`config.mk`:
```
export PLATFORM = ihp-sg13g2
export DESIGN_NAME = shift_deser_flat
export DESIGN_NICKNAME = d
export VERILOG_FILES = /design/src/rtl/shift_deser_if.sv /design/src/rtl/shift_deser.sv /design/src/flat_wrapper.sv
export SDC_FILE = /design/constraint.sdc
export NUM_CORES = 1
export LEC_CHECK = 0
export BUFFER_PORTS_ARGS = -buffer_cell sg13g2_buf_2
export CORE_AREA = 18 18 81 84
export DETAILED_ROUTE_END_ITERATION = 10
export DIE_AREA = 0 0 99 102
export SETUP_SLACK_MARGIN = 0.3
export SYNTH_ARGS = -nofsm -noshare
export SYNTH_HDL_FRONTEND = slang
export SYNTH_SLANG_ARGS = --single-unit
```
`constraint.sdc`:
```
create_clock -name clk -period 1.4 [get_ports clk]
set_clock_uncertainty 0.15 [all_clocks]
set_input_delay 0.21 -clock clk [delete_from_list [all_inputs] [get_ports clk]]
set_output_delay 0.21 -clock clk [all_outputs]
set_load 0.01 [all_outputs]
```
`src/rtl/shift_deser_if.sv`:
```
// Serial-in / parallel-out bundle for shift_deser: bit strobe side plus the
// ready/valid word output side. The deserializer uses the slave modport.
interface shift_deser_if #(
  parameter int WIDTH = 4
);
  logic             sin;
  logic             sin_valid;
  logic             start;
  logic [WIDTH-1:0] dout;
  logic             dout_valid;
  logic             dout_ready;
  logic             overrun;
  logic             perr;

  modport slave (
    input  sin, sin_valid, start, dout_ready,
    output dout, dout_valid, overrun, perr
  );

  modport master (
    output sin, sin_valid, start, dout_ready,
    input  dout, dout_valid, overrun, perr
  );
endinterface

```
`src/rtl/shift_deser.sv`:
```
// LSB-first serial-to-parallel deserializer with a one-word ready/valid output.
// Optional even-parity bit per word is enabled by defining SHIFT_DESER_PARITY_EN.
module shift_deser #(
  parameter int WIDTH = 4
) (
  input  logic           clk,
  input  logic           resetn,
  shift_deser_if.slave   bus
);

  localparam int CNT_W = $clog2(WIDTH + 1);

`ifdef SHIFT_DESER_PARITY_EN
  typedef enum logic [1:0] {IDLE, RECV, PAR} state_t;
`else
  typedef enum logic [1:0] {IDLE, RECV} state_t;
`endif

  state_t             state_q, state_d;
  logic [CNT_W-1:0]   cnt_q, cnt_d;
  logic [WIDTH-1:0]   shreg_q, shreg_d;
  logic [WIDTH-1:0]   dout_q, dout_d;
  logic               dvld_q, dvld_d;
  logic               ovr_q, ovr_d;
  logic               done;
  logic [WIDTH-1:0]   word;
  logic [WIDTH-1:0]   shifted;
`ifdef SHIFT_DESER_PARITY_EN
  logic               perr_q, perr_d;
  logic               word_perr;
`endif

  // New bits enter at the MSB so the first bit of a frame ends up in bit 0.
  assign shifted = {bus.sin, shreg_q[WIDTH-1:1]};

  always_comb begin
    state_d = state_q;
    cnt_d   = cnt_q;
    shreg_d = shreg_q;
    dout_d  = dout_q;
    dvld_d  = dvld_q;
    ovr_d   = 1'b0;
    done    = 1'b0;
    word    = shifted;
`ifdef SHIFT_DESER_PARITY_EN
    perr_d    = perr_q;
    word_perr = 1'b0;
`endif

    if (bus.sin_valid) begin
      if (bus.start) begin
        state_d = RECV;
        cnt_d   = CNT_W'(1);
        shreg_d = {bus.sin, {(WIDTH-1){1'b0}}};
      end else begin
        case (state_q)
          RECV: begin
            shreg_d = shifted;
            if (cnt_q == CNT_W'(WIDTH - 1)) begin
              cnt_d = '0;
`ifdef SHIFT_DESER_PARITY_EN
              state_d = PAR;
`else
              state_d = IDLE;
              done    = 1'b1;
`endif
            end else begin
              cnt_d = cnt_q + CNT_W'(1);
            end
          end
`ifdef SHIFT_DESER_PARITY_EN
          PAR: begin
            state_d   = IDLE;
            done      = 1'b1;
            word      = shreg_q;
            word_perr = (^shreg_q) ^ bus.sin;
          end
`endif
          default: ;
        endcase
      end
    end

    // A finished word only lands if the output slot is empty or being drained.
    if (done) begin
      if (!dvld_q || bus.dout_ready) begin
        dout_d = word;
        dvld_d = 1'b1;
`ifdef SHIFT_DESER_PARITY_EN
        perr_d = word_perr;
`endif
      end else begin
        ovr_d = 1'b1;
      end
    end else if (dvld_q && bus.dout_ready) begin
      dvld_d = 1'b0;
    end
  end

  always_ff @(posedge clk or negedge resetn) begin
    if (!resetn) begin
      state_q <= IDLE;
      cnt_q   <= '0;
      shreg_q <= '0;
      dout_q  <= '0;
      dvld_q  <= 1'b0;
      ovr_q   <= 1'b0;
`ifdef SHIFT_DESER_PARITY_EN
      perr_q  <= 1'b0;
`endif
    end else begin
      state_q <= state_d;
      cnt_q   <= cnt_d;
      shreg_q <= shreg_d;
      dout_q  <= dout_d;
      dvld_q  <= dvld_d;
      ovr_q   <= ovr_d;
`ifdef SHIFT_DESER_PARITY_EN
      perr_q  <= perr_d;
`endif
    end
  end

  assign bus.dout       = dout_q;
  assign bus.dout_valid = dvld_q;
  assign bus.overrun    = ovr_q;
`ifdef SHIFT_DESER_PARITY_EN
  assign bus.perr       = perr_q;
`else
  assign bus.perr       = 1'b0;
`endif

endmodule

```
`src/flat_wrapper.sv`:
```
// flat-port wrapper written by rule: the top's interface ports become plain ports
module shift_deser_flat 
#(
  parameter int WIDTH = 4
)
  (clk, resetn, bus_sin, bus_sin_valid, bus_start, bus_dout_ready, bus_dout, bus_dout_valid, bus_overrun, bus_perr);
  shift_deser_if #(.WIDTH(WIDTH)) bus_i ();
  input  logic clk;
  input  logic resetn;
  input wire logic [$bits(bus_i.sin)-1:0] bus_sin;
  input wire logic [$bits(bus_i.sin_valid)-1:0] bus_sin_valid;
  input wire logic [$bits(bus_i.start)-1:0] bus_start;
  input wire logic [$bits(bus_i.dout_ready)-1:0] bus_dout_ready;
  output wire logic [$bits(bus_i.dout)-1:0] bus_dout;
  output wire logic [$bits(bus_i.dout_valid)-1:0] bus_dout_valid;
  output wire logic [$bits(bus_i.overrun)-1:0] bus_overrun;
  output wire logic [$bits(bus_i.perr)-1:0] bus_perr;
  assign bus_i.sin = bus_sin;
  assign bus_i.sin_valid = bus_sin_valid;
  assign bus_i.start = bus_start;
  assign bus_i.dout_ready = bus_dout_ready;
  assign bus_dout = bus_i.dout;
  assign bus_dout_valid = bus_i.dout_valid;
  assign bus_overrun = bus_i.overrun;
  assign bus_perr = bus_i.perr;
  shift_deser #(.WIDTH(WIDTH)) u_core (.clk(clk), .resetn(resetn), .bus(bus_i));
endmodule
```
`ihp-sg13g2_excerpts/config.mk`:
```
# From ihp-sg13g2/config.mk (excerpt)
# A value set with ?= is a default, which the design's own settings replace.
export DONT_USE_CELLS += \
sg13g2_lgcp_1 \
sg13g2_sighold \
sg13g2_slgcp_1 \
sg13g2_dfrbp_2
export IO_PLACER_V ?= Metal2
export IO_PLACER_H ?= Metal3
export CORE_MARGIN ?= 17.5
export PLACE_DENSITY ?= 0.65
export MIN_ROUTING_LAYER    ?= Metal2
export MAX_ROUTING_LAYER    ?= Metal5
```
`ihp-sg13g2_excerpts/tech.lef`:
```
# From ihp-sg13g2/lef/sg13g2_tech.lef (excerpt)
LAYER Metal2
  TYPE ROUTING ;
  DIRECTION VERTICAL ;
  PITCH 0.48 ;
  WIDTH 0.20 ;
END Metal2
LAYER Metal3
  TYPE ROUTING ;
  DIRECTION HORIZONTAL ;
  PITCH 0.42 ;
  WIDTH 0.20 ;
END Metal3
LAYER Metal4
  TYPE ROUTING ;
  DIRECTION VERTICAL ;
  PITCH 0.48 ;
  WIDTH 0.20 ;
END Metal4
LAYER Metal5
  TYPE ROUTING ;
  DIRECTION HORIZONTAL ;
  PITCH 0.42 ;
  WIDTH 0.20 ;
END Metal5
# From ihp-sg13g2/lef/sg13g2_stdcell.lef (excerpt)
SITE CoreSite
  CLASS CORE ;
  SIZE 0.48 BY 3.78 ;
END CoreSite
```
`ihp-sg13g2_excerpts/setRC.tcl`:
```
# From ihp-sg13g2/setRC.tcl (excerpt)
# kohm/um and pF/um, for estimates until the routed wires are extracted.
set_layer_rc -layer Metal2 -resistance 2.53519E-03 -capacitance 1.69121E-04
set_layer_rc -layer Metal3 -resistance 1.54329E-03 -capacitance 1.82832E-04
set_layer_rc -layer Metal4 -resistance 6.31424E-04 -capacitance 1.66454E-04
set_layer_rc -layer Metal5 -resistance 6.84051E-04 -capacitance 8.57431E-05
set_wire_rc -signal -resistance 2.07259E-03 -capacitance 1.73072E-04
set_wire_rc -clock -resistance 2.48603E-03 -capacitance 1.44812E-04
```
`ihp-sg13g2_excerpts/cells.lib`:
```
/* Excerpt of the cell library that the flow read, with its values unchanged. It holds, for a
   selection of cell families, the type with the most total area after synthesis of run 1. Some
   cells of the worst setup path after layout of run 1 are included. Delay tables are given for some
   arcs of that path, cut to the rows and columns near its slews and loads. Where several tables fit
   an arc's edges, the slowest sets its delay; tables that set no delay on this path are left out.
   Further tables are examples, with their first few index points only. Everything else is left out.
   */
/* ihp-sg13g2/lib/sg13g2_stdcell_typ_1p20V_25C.lib */
library (sg13g2_stdcell_typ_1p20V_25C) {
  delay_model : table_lookup;
  capacitive_load_unit (1,pf);
  leakage_power_unit : "1pW";
  time_unit : "1ns";
  voltage_unit : "1V";
  nom_temperature : 25;
  nom_voltage : 1.2;
  operating_conditions (sg13g2_stdcell_typ_1p20V_25C) {
    process : 1;
    temperature : 25;
    voltage : 1.2;
  }
  power_lut_template (POWER_7x7ds1) {
    variable_1 : input_transition_time;
    variable_2 : total_output_net_capacitance;
  }
  lu_table_template (TIMING_DELAY_7x7ds1) {
    variable_1 : input_net_transition;
    variable_2 : total_output_net_capacitance;
  }
  power_lut_template (passive_POWER_7x1ds1) {
    variable_1 : input_transition_time;
  }
  cell (sg13g2_and2_1) {
    area : 9.072;
    cell_leakage_power : 137.61;
    pin (X) {
      direction : "output";
      function : "(A*B)";
      max_capacitance : 0.3;
    }
    pin (A) {
      direction : "input";
      capacitance : 0.00254256;
      rise_capacitance : 0.00254437;
      fall_capacitance : 0.00254074;
    }
    pin (B) {
      direction : "input";
      capacitance : 0.00253612;
      rise_capacitance : 0.0025895;
      fall_capacitance : 0.00248274;
    }
  }
  cell (sg13g2_and2_2) {
    area : 10.8864;
    pin (X) {
      direction : "output";
      function : "(A*B)";
      max_capacitance : 0.6;
      timing () {
        related_pin : "B";
        timing_sense : positive_unate;
        timing_type : combinational;
        cell_rise (TIMING_DELAY_7x7ds1) {
          index_1 ("0.0186, 0.0966, 0.174");
          index_2 ("0.001, 0.0468, 0.078");
          values ( \
            "0.0863817, 0.164218, 0.208246", \
            "0.119986, 0.198528, 0.24261", \
            "0.144608, 0.224905, 0.269037" \
          );
        }
      }
    }
    pin (A) {
      direction : "input";
      capacitance : 0.00253864;
      rise_capacitance : 0.00254264;
      fall_capacitance : 0.00253463;
    }
    pin (B) {
      direction : "input";
      capacitance : 0.00255322;
      rise_capacitance : 0.00261141;
      fall_capacitance : 0.00249503;
    }
  }
  cell (sg13g2_and4_1) {
    area : 14.5152;
    pin (X) {
      direction : "output";
      function : "(A*B*C*D)";
      max_capacitance : 0.3;
      timing () {
        related_pin : "C";
        timing_sense : positive_unate;
        timing_type : combinational;
        cell_rise (TIMING_DELAY_7x7ds1) {
          index_1 ("0.0186, 0.0966, 0.174");
          index_2 ("0.001, 0.0234");
          values ( \
            "0.135677, 0.218892", \
            "0.163985, 0.247489", \
            "0.185561, 0.270213" \
          );
        }
      }
    }
    pin (A) {
      direction : "input";
      capacitance : 0.00236977;
      rise_capacitance : 0.0023564;
      fall_capacitance : 0.00238314;
    }
    pin (B) {
      direction : "input";
      capacitance : 0.00249579;
      rise_capacitance : 0.00253026;
      fall_capacitance : 0.00246131;
    }
    pin (C) {
      direction : "input";
      capacitance : 0.00249119;
      rise_capacitance : 0.00253497;
      fall_capacitance : 0.00244741;
    }
    pin (D) {
      direction : "input";
      capacitance : 0.00249915;
      rise_capacitance : 0.00255237;
      fall_capacitance : 0.00244592;
    }
  }
  cell (sg13g2_dfrbpq_1) {
    area : 48.9888;
    cell_leakage_power : 510.516;
    pin (Q) {
      direction : "output";
      function : "IQ";
      max_capacitance : 0.3;
    }
    pin (CLK) {
      direction : "input";
      capacitance : 0.00276968;
      rise_capacitance : 0.00296935;
      fall_capacitance : 0.00253673;
      internal_power () {
        rise_power (passive_POWER_7x1ds1) {
          index_1 ("0.0186, 0.0966");
          values ( \
            "0.0110468, 0.0106605" \
          );
        }
      }
    }
    pin (D) {
      direction : "input";
      capacitance : 0.00141962;
      rise_capacitance : 0.00140953;
      fall_capacitance : 0.00142972;
    }
    pin (RESET_B) {
      direction : "input";
      capacitance : 0.00508666;
      rise_capacitance : 0.00509659;
      fall_capacitance : 0.00507838;
    }
    ff (IQ,IQN) {
      clear : "RESET_B'";
      clocked_on : "CLK";
      next_state : "D";
    }
  }
  cell (sg13g2_dfrbpq_2) {
    area : 50.8032;
    pin (Q) {
      direction : "output";
      function : "IQ";
      max_capacitance : 0.6;
      timing () {
        related_pin : "CLK";
        timing_sense : non_unate;
        timing_type : rising_edge;
        cell_rise (TIMING_DELAY_7x7ds1) {
          index_1 ("0.0186, 0.0966, 0.174");
          index_2 ("0.001, 0.0468");
          values ( \
            "0.167479, 0.239245", \
            "0.205028, 0.276785", \
            "0.230715, 0.302456" \
          );
        }
      }
    }
    pin (CLK) {
      direction : "input";
      capacitance : 0.00277906;
      rise_capacitance : 0.00297907;
      fall_capacitance : 0.00254571;
    }
    pin (D) {
      direction : "input";
      capacitance : 0.00142328;
      rise_capacitance : 0.00141333;
      fall_capacitance : 0.00143324;
    }
    pin (RESET_B) {
      direction : "input";
      capacitance : 0.00513072;
      rise_capacitance : 0.00514108;
      fall_capacitance : 0.00512209;
    }
    ff (IQ,IQN) {
      clear : "RESET_B'";
      clocked_on : "CLK";
      next_state : "D";
    }
  }
  cell (sg13g2_mux2_1) {
    area : 18.144;
    cell_leakage_power : 246.339;
    pin (X) {
      direction : "output";
      function : "(!S*A0)+(S*A1)";
      max_capacitance : 0.3;
      timing () {
        related_pin : "S";
        timing_sense : negative_unate;
        timing_type : combinational;
        when : "(A0 * !A1)";
        cell_fall (TIMING_DELAY_7x7ds1) {
          index_1 ("0.0966, 0.174, 0.3294");
          index_2 ("0.001, 0.0234");
          values ( \
            "0.171992, 0.237997", \
            "0.193266, 0.259153", \
            "0.223782, 0.289763" \
          );
        }
      }
      internal_power () {
        related_pin : "S";
        rise_power (POWER_7x7ds1) {
          index_1 ("0.0186, 0.0966, 0.174");
          index_2 ("0.001, 0.0234");
          values ( \
            "0.00907677, 0.00945737", \
            "0.00898543, 0.00934673", \
            "0.00895423, 0.00924473" \
          );
        }
      }
    }
    pin (A0) {
      direction : "input";
      capacitance : 0.00278055;
      rise_capacitance : 0.00282301;
      fall_capacitance : 0.00273808;
    }
    pin (A1) {
      direction : "input";
      capacitance : 0.00288461;
      rise_capacitance : 0.0029269;
      fall_capacitance : 0.00284232;
    }
    pin (S) {
      direction : "input";
      capacitance : 0.00505031;
      rise_capacitance : 0.00509659;
      fall_capacitance : 0.00500403;
    }
  }
  cell (sg13g2_o21ai_1) {
    area : 9.072;
    cell_leakage_power : 126.64;
    pin (Y) {
      direction : "output";
      function : "!((A1+A2)*B1)";
      max_capacitance : 0.3;
    }
    pin (A1) {
      direction : "input";
      capacitance : 0.00337155;
      rise_capacitance : 0.00346418;
      fall_capacitance : 0.00327892;
    }
    pin (A2) {
      direction : "input";
      capacitance : 0.0033406;
      rise_capacitance : 0.00352754;
      fall_capacitance : 0.00315366;
    }
    pin (B1) {
      direction : "input";
      capacitance : 0.00320963;
      rise_capacitance : 0.00329962;
      fall_capacitance : 0.00311964;
    }
  }
}
```
# ---- Word level (Yosys, flattened, before mapping)
# Cells that the tools add are included.
dict set report totals {
  regBits 15
  in_bits 6
  elab_cells 37
}
dict set report op_classes {
  add_sub_neg 1
  eq_ne 3
  muxes 17
  n_reduce_logical 10
}
# cell count
set op_table {}
lappend op_table {{1-bit 2-to-1 mux} 9}
lappend op_table {{3-bit 2-to-1 mux} 3}
lappend op_table {{4-bit 2-to-1 mux} 2}
lappend op_table {{2-bit 2-to-1 mux} 3}
lappend op_table {{2-bit AND reduction} 3}
lappend op_table {{2-bit nonzero test} 3}
lappend op_table {{3-bit by 1-bit adder with 3-bit output, second input constant} 1}
lappend op_table {{3-bit by 2-bit == test with 1-bit output, second input constant} 1}
lappend op_table {{3-bit AND reduction} 1}
lappend op_table {{2-bit by 1-bit == test with 1-bit output, second input constant} 1}
lappend op_table {{2-bit inequality test, second input constant} 1}
lappend op_table {{1-bit logical AND} 1}
lappend op_table {{1-bit zero test} 1}
lappend op_table {{1-bit logical OR} 1}

# ---- Longest topological paths before layout
# Gate-level depths: netlist of run 1.
dict set report depth {
  word_depth 7
  depth_mapped 4
  depth_no_buf 3
}

# ---- Worst setup path before layout of run 1
# No wires, ideal clock.
dict set report synth_path {
  path_type {reg-to-reg}
  startpoint {reg u_core.state_q[0]}
  endpoint {reg u_core.dout_q[1], in the netlist u_core.bus.dout[1]}
  setup_time_ps 122
  arrival_time_ps 734
  path_slack_ps 394
  stages_incl_launch_ff 5
  period_less_slack_ps 1006
  cell_sequence {dfrbpq_1 -> and2_2 -> and4_1 -> buf_8 -> mux2_1}
}
dict set report synth_via {
  elab_chain_cells 5
}
# element line_no
set synth_lines {}
lappend synth_lines {{start, declared} shift_deser.sv:19} ;# state_t state_q, state_d;
lappend synth_lines {{start signal, assigned} shift_deser.sv:112} ;# state_q <= state_d;
lappend synth_lines {{2-bit by 1-bit == test with 1-bit output} shift_deser.sv:56} ;# case (state_q)
lappend synth_lines {{1-bit 2-to-1 mux} shift_deser.sv:56}
lappend synth_lines {{1-bit 2-to-1 mux} shift_deser.sv:51} ;# if (bus.start) begin
lappend synth_lines {{1-bit 2-to-1 mux} shift_deser.sv:50} ;# if (bus.sin_valid) begin
lappend synth_lines {{2-bit AND reduction (no line)} --}
lappend synth_lines {{end signal, assigned} shift_deser.sv:115} ;# dout_q <= dout_d;
lappend synth_lines {{end, declared} shift_deser.sv:22} ;# logic [WIDTH-1:0] dout_q, dout_d;
# No other way between the ends.
# A chain may end at the register's enable or synchronous reset.

# ---- Worst setup path after layout of run 1
# Ends and elaborated chain as after synthesis.

# ---- Cells and area after synthesis of run 1, for the excerpt's cell types
# cell_type count area_um2
set synth_cells_by_type {}
lappend synth_cells_by_type {dfrbpq_1 13 636.9}
lappend synth_cells_by_type {mux2_1 6 108.9}
lappend synth_cells_by_type {o21ai_1 4 36.3}
lappend synth_cells_by_type {and2_1 3 27.2}
lappend synth_cells_by_type {and4_1 1 14.5}
lappend synth_cells_by_type {and2_2 1 10.9}
lappend synth_cells_by_type {{other types (14)} 23 228.5}
lappend synth_cells_by_type {total 51 1063.2}

# ---- Slew, load and delay along the final worst setup path of run 1
# Loads are pin plus wire capacitance. Wire resistance can move a delay away from a plain table lookup.
dict set report layout_launch {
  path_type {reg-to-reg}
  launch_clock_arrival_ns 0.1660
}
# cell_type arc edge_in_out input_wire_delay_ns input_transition_ns load_pF arc_delay_ns t_out_ns
set layout_arcs {}
lappend layout_arcs {dfrbpq_2 {CLK to Q} {rise to rise} 0.0000 0.0688 0.0237 0.2270 0.3930}
lappend layout_arcs {and2_2 {B to X} {rise to rise} 0.0003 0.0599 0.0192 0.1350 0.5284}
lappend layout_arcs {and4_1 {C to X} {rise to rise} 0.0003 0.0554 0.0230 0.2305 0.7592}
lappend layout_arcs {mux2_1 {S to X} {rise to fall} 0.0002 0.1132 0.0040 0.1853 0.9448}
dict set report layout_capture {
  arrival_time_ns 0.9448
  required_ns 1.3105
  path_slack_ns 0.3657
}

==> out/qor.txt, run 1 <==
Status = completed
Achievable clock frequency = 0.967 GHz
Final Max Tran Viols = 0
Post-Syn Area per Cell = 20.8 um^2
Num CTS Buffers = 3
Die extent in x = 99 um
CTS-repair resized insts = 0
Max Buffers Root-to-Sink = 2
Max Cap Viol = 0
Worst Path Required = 1.31 ns
Drt via density = 5.61
Slowest stage delay, CP = 0.23 ns
Routed len/inst = 23.6 um
Cell Pwr Density = 869 nW/um^2
Initial cell density of the core = 0.265
Crit path time final = 1.03 ns
P_sw = 0.000211 W
Remaining DRCs = 0
Routed WL = 1580 um
Synth-to-layout area growth = 11.8%
Max FO, Critical Path = 6
Worst path cell trace = and2_2, and4_1, mux2_1
# rows = 17
Worst Tran Pin Value = 0.137 ns
Crit path capture type = flip-flop
Final setup viols = 0
RD Place Congestion = 0.460
CP Launch Type = flip-flop
Cell Area, Placed = 1150 um^2
Final Hold Vio Count = 0
Sw Share = 0.204
Vias in the first global route = 390
Initial drt markers = 23
Main synth FF type = dfrbpq_1
Port bufs = 11
# fillers = 273
Slew headroom = 0.945
Final worst-path cycle share = 0.739
Hold crit path type = input pin to flip-flop
CP max stage cell = dfrbpq_2
Post-cts hold buffer count = 0
Setup Crit Path Kind = flip-flop to flip-flop
Final non-filler cell total = 67
Vias = 376
Worst-path clk slew = 0.07 ns
Die area = 10,100 um^2
Antenna diodes = 0
Sequential-to-total area share from yosys stat = 0.599
Internal power = 0.000822 W
Worst IR Drop VDD = 3.42 mV
Part of the power in the clock network = 0.112
Final ANT Viol Nets = 0
CTS tree = built
Largest net degree at the start of global routing = 9
Power share of the combinational group = 0.209
Post-CTS setup buffer count = 0
Sequential share of power = 0.679
Core area = 4010 um^2
Unrepaired setup endpoints after global routing = no
Cell with the most instances after synthesis = dfrbpq_1
# H-tree levels = 1
Fin area = 1190 um^2
Tapcell count = 0
Max-fanout violation count = 0
Overflow after GRT = 0
Initial antenna violation count = 0
Nets = 74
Synthesized area = 1060 um^2
Netlist cell types = 20
Flop and latch count out of synthesis = 13
Post-synthesis cell count = 51
First-pass GRT wire length = 2470 um
Layout cell share with drive strength beyond 1 = 0.254
Placed Cells = 63
Synth cell count leaders = dfrbpq_1, mux2_1, o21ai_1
Root buf cell = buf_2
Leakage = 180 nW
DIE HEIGHT = 102 um
Net Count, Synth = 57
Area leader, netlist = dfrbpq_1
Yosys warns = 1
Top-area cell type share of the netlist area = 0.599
First-pass DRT Iterations = 2
DP HPWL = 1280 um
Skew-Pair Late Insertion Delay = 0.17 ns
Clk sinks = 13
GRT Overall Usage = 0.0233
Arr. time, crit path = 0.94 ns
Num ports = 13
Total negative slack = 0 ns
Synth top area cells = dfrbpq_1, mux2_1, o21ai_1
## power groups by stage
stage                     Combinational (W)  Sequential, W  Clock (W)
final                              0.000216       0.000701   0.000116
after global placement             0.000215       0.000707          0
after global routing               0.000237       0.000716   0.000129
after floorplan                    0.000147       0.000704          0
after detailed placement           0.000218       0.000712          0
after CTS                          0.000220       0.000701   0.000120
## layout by cell type, fill, tap and decap left out, types with 3 or more instances in the layout
cell	instances
mux2_1	6
dfrbpq_1	12
o21ai_1	4
and2_1	3
buf_2	14
inv_1	3
buf_1	3
nand2b_1	3
nor2_1	3
## per-layer routing
metal / wire, um / up-vias / GRT usage / part of all wire
Metal2: 761 / 162 / 0.0522 / 0.48
Metal5: 0 / - / 0 / 0
Metal4: 0 / 0 / 0 / 0
Metal3: 819 / 0 / 0.0416 / 0.52
Metal1: - / 214 / - / -
## kinds of logic (layout without fill, tap and decap cells)
kind of cell           Yosys count  after routing  synth area share
AND/OR/NAND/NOR                 17             17             0.147
flip-flops                      13             13             0.599
AO/OA/AOI/OAI                    9              9            0.0870
multiplexers                     7              7             0.121
buffers and inverters            4             20            0.0393
other                            1              1           0.00683
## worst max-delay path: cells and delay by family (launching register included)
| family | cells | cell delay, ns |
|---|---|---|
| flip-flops | 1 | 0.23 |
| multiplexers | 1 | 0.19 |
| AND/OR/NAND/NOR | 2 | 0.36 |
## stage by stage
step	total power [W]	setup WS, ns	utilization	hold WS (ns)
after global routing	0.00108	0.313	0.296	0.0799
final	0.00103	0.366	0.296	0.0842
after floorplan	0.000851	0.394	-	0.105
after CTS	0.00104	0.315	0.296	0.0767
after detailed placement	0.000930	0.319	0.288	0.119
after global placement	0.000922	0.334	0.288	0.119
## sequential cells by signal, summed over array words and instances (netlist names)
signal and count:
u_core.bus.dout 4, u_core.bus.overrun 1, u_core.state_q 1, u_core.cnt_q 3, u_core.shreg_q 3, u_core.bus.dout_valid 1
## cell type report
| class | count | area [um^2] | area share |
|---|---|---|---|
| clock buffer | 3 | 27.2 | 0.0229 |
| tie | 1 | 7.26 | 0.00611 |
| multi-input combinational | 33 | 377 | 0.318 |
| inverter | 2 | 10.9 | 0.00916 |
| sequential | 13 | 639 | 0.537 |
| clock inverter | 1 | 5.44 | 0.00458 |
| timing repair buffer | 14 | 122 | 0.102 |
## path summary, 6_finish.rpt
kind / end / slack (ns) / from / cells after the start
max in group asynchronous: u_core.cnt_q[2] / 0.80 / resetn / 2
min reg2reg: u_core.cnt_q[2] / 0.13 / u_core.cnt_q[2] / 1
max: u_core.bus.dout[1] / 0.37 / u_core.state_q[0] / 3
min in group asynchronous: u_core.bus.dout[0] / 0.10 / resetn / 1
max reg2reg: u_core.bus.dout[1] / 0.37 / u_core.state_q[0] / 3
min: u_core.bus.dout[3] / 0.08 / bus_sin / 2
Power figures use the tool's default switching activity.
==> run 2: changes to the inputs <==
==> constraint.sdc (replaced) <==
create_clock -name clk -period 0.9 [get_ports clk]
set_clock_uncertainty 0.15 [all_clocks]
set_input_delay 0.135 -clock clk [delete_from_list [all_inputs] [get_ports clk]]
set_output_delay 0.135 -clock clk [all_outputs]
set_load 0.01 [all_outputs]
==> run 2 against run 1 <==
Die area did not move. Largest power group unchanged. Cell count rose by 19%. The run now ends with setup timing unresolved. Sequential power rose by 51%.
==> out/qor.txt, run 2 (synthesized netlist as in run 1, its figures left out) <==
Worst r2r src = u_core.state_q[0]
Unrepaired setup endpoints after global routing = yes
Worst Tran Pin Value = 0.145 ns
Cell Pwr Density = 1300 nW/um^2
Nets = 87
GRT Overall Usage = 0.0276
Max FFs per register = 4
Crit path capture type = flip-flop
Worst path cell trace = and2_2, and4_2, mux2_1
Hold crit path type = input pin to flip-flop
Antenna diodes = 0
Final non-filler cell total = 80
Port bufs = 11
Metal4 routed WL = 19 um
Final setup viols = 4
Final Max Tran Viols = 0
First-pass DRT Iterations = 5
Status = complete, but fails checks
Max Cap Viol = 0
Most frequent cells in the layout = buf_2, buf_1, dfrbpq_1
Fin area = 1310 um^2
Vias = 422
Crit path time final = 0.940 ns
Max Buffers Root-to-Sink = 2
DIE HEIGHT = 102 um
Die area = 10,100 um^2
# H-tree levels = 1
Remaining DRCs = 0
Num CTS Buffers = 3
Overflow after GRT = 0
Worst IR Drop VDD = 5.61 mV
Metal2 wire length = 853 um
Post-cts hold buffer count = 0
Slew headroom = 0.942
Num ports = 13
Routed len/inst = 21.3 um
Tapcell count = 0
Routed WL = 1700 um
Violated checks = setup timing
Largest net degree at the start of global routing = 9
Achievable clock frequency = 1.06 GHz
Die extent in x = 99 um
Crit path launch = u_core.state_q[0]
Drt via density = 5.28
Clk sinks = 13
Total negative slack = -0.144 ns
Vias in the first global route = 487
CP Launch Type = flip-flop
Placed Cells = 71
Max FO, Critical Path = 4
Initial antenna violation count = 0
Leakage = 172 nW
Arr. time, crit path = 0.85 ns
Max-fanout violation count = 0
CTS tree = built
Worst-path clk slew = 0.07 ns
Synth-to-layout area growth = 23.5%
Final worst-path cycle share = 1.04
Layout cell share with drive strength beyond 1 = 0.313
Final ANT Viol Nets = 0
Root buf cell = buf_2
# rows = 17
Setup Crit Path Kind = flip-flop to flip-flop
Worst Path Required = 0.81 ns
Slowest stage delay, CP = 0.21 ns
Commonest non-fill, non-tap cell in the layout = buf_2
Metal3 wire length = 830 um
CP max stage cell = and4_2
RD Place Congestion = 0.476
PnR worst setup slack = -0.0397 ns
Final Hold Vio Count = 0
DP HPWL = 1360 um
Core area = 4010 um^2
Skew-Pair Late Insertion Delay = 0.17 ns
Hold Startpoint = bus_sin
Cell Area, Placed = 1230 um^2
Initial cell density of the core = 0.265
First-pass GRT wire length = 2970 um
Initial drt markers = 27
==> run 2: changes by cell type in the layout (fill, tap and decap cells not counted), sizes merged <==
cell | before | now
buf | 17 | 30
==> run 2: power breakdown <==
group / total, W / internal, W / switching (W)
registers: 0.00106 / 0.00101 / 0.0000475
logic: 0.000462 / 0.000269 / 0.000193
clock network: 0.000184 / 0.0000703 / 0.000114
total: 0.00170 / 0.00135 / 0.000354
==> run 2: per-stage QoR <==
step,worst slack (ns),total power (W),hold slack [ns],util
after floorplan,-0.0561,0.00133,0.0663,-
after global placement,-0.0670,0.00148,0.144,0.308
after detailed placement,-0.0847,0.00150,0.156,0.308
after CTS,-0.0400,0.00171,0.00603,0.324
after global routing,-0.0793,0.00181,-0.00663,0.328
final,-0.0397,0.00170,0.0101,0.328
==> run 2: final timing paths <==
kind                                      end  slack, ns  cells after the start
setup / recovery           u_core.bus.dout[1]      -0.04                      3
hold / removal             u_core.bus.dout[3]       0.01                      2
setup reg to reg           u_core.bus.dout[1]      -0.04                      3
hold reg to reg             u_core.shreg_q[1]       0.17                      2
max in group asynchronous  u_core.bus.dout[3]       0.44                      2
min in group asynchronous  u_core.bus.dout[0]       0.04                      1
==> run 2: cell type report <==
| cell class | count | area [um^2] |
|---|---|---|
| Fill cell | 278 | 2700 |
| Clock buffer | 3 | 27.2 |
| Inverter | 2 | 10.9 |
| Multi-Input combinational cell | 33 | 383 |
| Timing Repair Buffer | 27 | 236 |
| Tie cell | 1 | 7.26 |
| Sequential cell | 13 | 644 |
| Clock inverter | 1 | 5.44 |
==> run 2: repair_timing <==
item | in CTS | in global routing
hold endpoints to repair | 0 | 2
setup buffers | 4 | 1
pin swaps | 3 | 0
resized for setup | 2 | 3
endpoints found under the setup margin | 19 | 19
==> run 2: routing by layer <==
metal / track usage / part of all wire / vias to the layer above
Metal1: - / - / 241
Metal4: 0 / 0.011 / 0
Metal5: 0 / 0 / -
Metal2: 0.0672 / 0.50 / 175
Metal3: 0.0453 / 0.49 / 6
==> run 2: worst max-delay path, delay by kind of cell, from the launching register on <==
family           cells  cell delay [ns]
multiplexers         1             0.17
AND/OR/NAND/NOR      2             0.31
flip-flops           1             0.20
==> run 3: changes to the inputs <==
--- a/config.mk
+++ b/config.mk
@@ -6,10 +6,10 @@
 export NUM_CORES = 1
 export LEC_CHECK = 0
 export BUFFER_PORTS_ARGS = -buffer_cell sg13g2_buf_2
-export CORE_AREA = 18 18 81 84
+export CORE_AREA = 22 22 85 88
 export DETAILED_ROUTE_END_ITERATION = 10
-export DIE_AREA = 0 0 99 102
-export SETUP_SLACK_MARGIN = 0.3
+export DIE_AREA = 0 0 107 110
+export SETUP_SLACK_MARGIN = 0.05
 export SYNTH_ARGS = -nofsm -noshare
 export SYNTH_HDL_FRONTEND = slang
 export SYNTH_SLANG_ARGS = --single-unit
==> run 3 against run 2 <==
The run still ends with setup timing unresolved. Largest cell class unchanged. Maximum frequency up 0.48%. Routed wire length is 6.7% higher. Flip-flop and latch count did not move. Critical path type unchanged. Global-route usage decreased by 0.49 points. Core utilization about the same. Critical endpoint is now u_core.bus.dout[3]. Hold slack lost 0.00063 ns. Combinational power up 6.3%. Sequential share of layout area fell by 0.47 points. Largest power group unchanged. First-iteration DRC count up 11%. Sequential power about the same.
==> out/qor.txt, run 3 (synthesized netlist as in run 1, its figures left out) <==
Max FFs per register = 4
Routed WL = 1820 um
Status = complete, but fails checks
Crit path time final = 0.935 ns
Crit path capture type = flip-flop
Max-fanout violation count = 0
Antenna diodes = 0
Core area = 4040 um^2
Synth-to-layout area growth = 24.4%
Num ports = 13
Die extent in x = 107 um
CTS tree = built
Max FO, Critical Path = 4
Initial antenna violation count = 0
Unrepaired setup endpoints after global routing = yes
Dpl ws = -0.0825 ns
Hold crit path type = input pin to flip-flop
DIE HEIGHT = 110 um
Final Util = 0.327
Hold Slack = 0.00947 ns
Slew headroom = 0.940
Cell Pwr Density = 1320 nW/um^2
Final worst-path cycle share = 1.04
Worst path cell trace = and2_2, and4_2, mux2_1
PnR worst setup slack = -0.0352 ns
Worst Path Required = 0.81 ns
Max Buffers Root-to-Sink = 2
Overflow after GRT = 0
Leakage = 175 nW
Vias in the first global route = 479
Tapcell count = 0
Initial drt markers = 30
Remaining DRCs = 0
CP max stage cell = and4_2
Clk sinks = 13
Num CTS Buffers = 3
Die area = 11,800 um^2
Largest net degree at the start of global routing = 9
First-pass DRT Iterations = 3
First-pass GRT wire length = 2780 um
Final ANT Viol Nets = 0
Most frequent cells in the layout = buf_2, dfrbpq_1, buf_1
Final setup viols = 6
# H-tree levels = 1
Worst-path clk slew = 0.07 ns
Achievable clock frequency = 1.07 GHz
Root buf cell = buf_2
Skew-Pair Late Insertion Delay = 0.17 ns
Port bufs = 11
RD Place Congestion = 0.477
DP HPWL = 1410 um
Violated checks = setup timing
Final Hold Vio Count = 0
GRT Overall Usage = 0.0227
Routed len/inst = 23.6 um
Initial cell density of the core = 0.263
Placed Cells = 71
Nets = 84
Layout cell share with drive strength beyond 1 = 0.377
Drt via density = 5.45
Arr. time, crit path = 0.85 ns
Commonest non-fill, non-tap cell in the layout = buf_2
Total negative slack = -0.137 ns
Setup Crit Path Kind = flip-flop to flip-flop
Worst IR Drop VDD = 5.70 mV
Vias = 420
Max Cap Viol = 0
Final Max Tran Viols = 0
CP Launch Type = flip-flop
# rows = 17
Final non-filler cell total = 77
# fillers = 276
Slowest stage delay, CP = 0.21 ns
Worst Tran Pin Value = 0.151 ns
-- run 3: cell types whose count changed in the layout (fill, tap and decap cells not counted), sizes merged --
cell  change
buf       -3
-- run 3: metal layers --
layer   routed length, um  global-route usage  up-vias
Metal1                  -                   -      235
Metal2                916              0.0515      183
Metal3                898              0.0404        2
Metal5                  0                   0        -
Metal4                  1                   0        0
-- run 3: final cells by class --
| class | count | area [um^2] | share of cell area |
|---|---|---|---|
| clock buffer | 3 | 27.2 | 0.0206 |
| multi-input combinational | 33 | 392 | 0.296 |
| clock inverter | 1 | 5.44 | 0.00412 |
| timing repair buffer | 24 | 232 | 0.176 |
| sequential | 13 | 642 | 0.486 |
| inverter | 2 | 16.3 | 0.0123 |
| tie | 1 | 7.26 | 0.00549 |
-- run 3: worst paths after layout --
path / slack [ns] / cells after the start / endpoint / start
hold / removal: 0.009 / 2 / u_core.shreg_q[3] / bus_sin
setup / recovery: -0.04 / 3 / u_core.bus.dout[3] / u_core.state_q[0]
hold reg to reg: 0.18 / 1 / u_core.bus.dout[2] / u_core.bus.dout[2]
setup reg to reg: -0.04 / 3 / u_core.bus.dout[3] / u_core.state_q[0]
min in group asynchronous: 0.04 / 1 / u_core.bus.dout[0] / resetn
max in group asynchronous: 0.44 / 2 / u_core.cnt_q[2] / resetn
-- run 3: worst max-delay path: cells and delay by family (launching register included) --
family	cells	cell delay (ns)
muxes	1	0.17
DFF	1	0.20
and+or+nand+nor	2	0.31
-- run 3: power breakdown --
group / total [W] / switching, W / internal (W)
logic: 0.000491 / 0.000198 / 0.000293
clock network: 0.000185 / 0.000115 / 0.0000704
registers: 0.00106 / 0.0000555 / 0.00101
total: 0.00174 / 0.000368 / 0.00137
-- run 3: per-stage QoR --
| stage | total power, W | instance area (um^2) |
|---|---|---|
| floorplan | 0.00133 | 1070 |
| global placement | 0.00148 | 1230 |
| detailed placement | 0.00150 | 1230 |
| CTS | 0.00168 | 1270 |
| global route | 0.00183 | 1320 |
| finish | 0.00174 | 1320 |
-- run 3: repair_timing --
action | in CTS | in global routing
hold buffers | 0 | 0
setup buffers | 1 | 2
setup endpoints to repair | 10 | 13
pin swaps | 3 | 3
resized for setup | 2 | 11
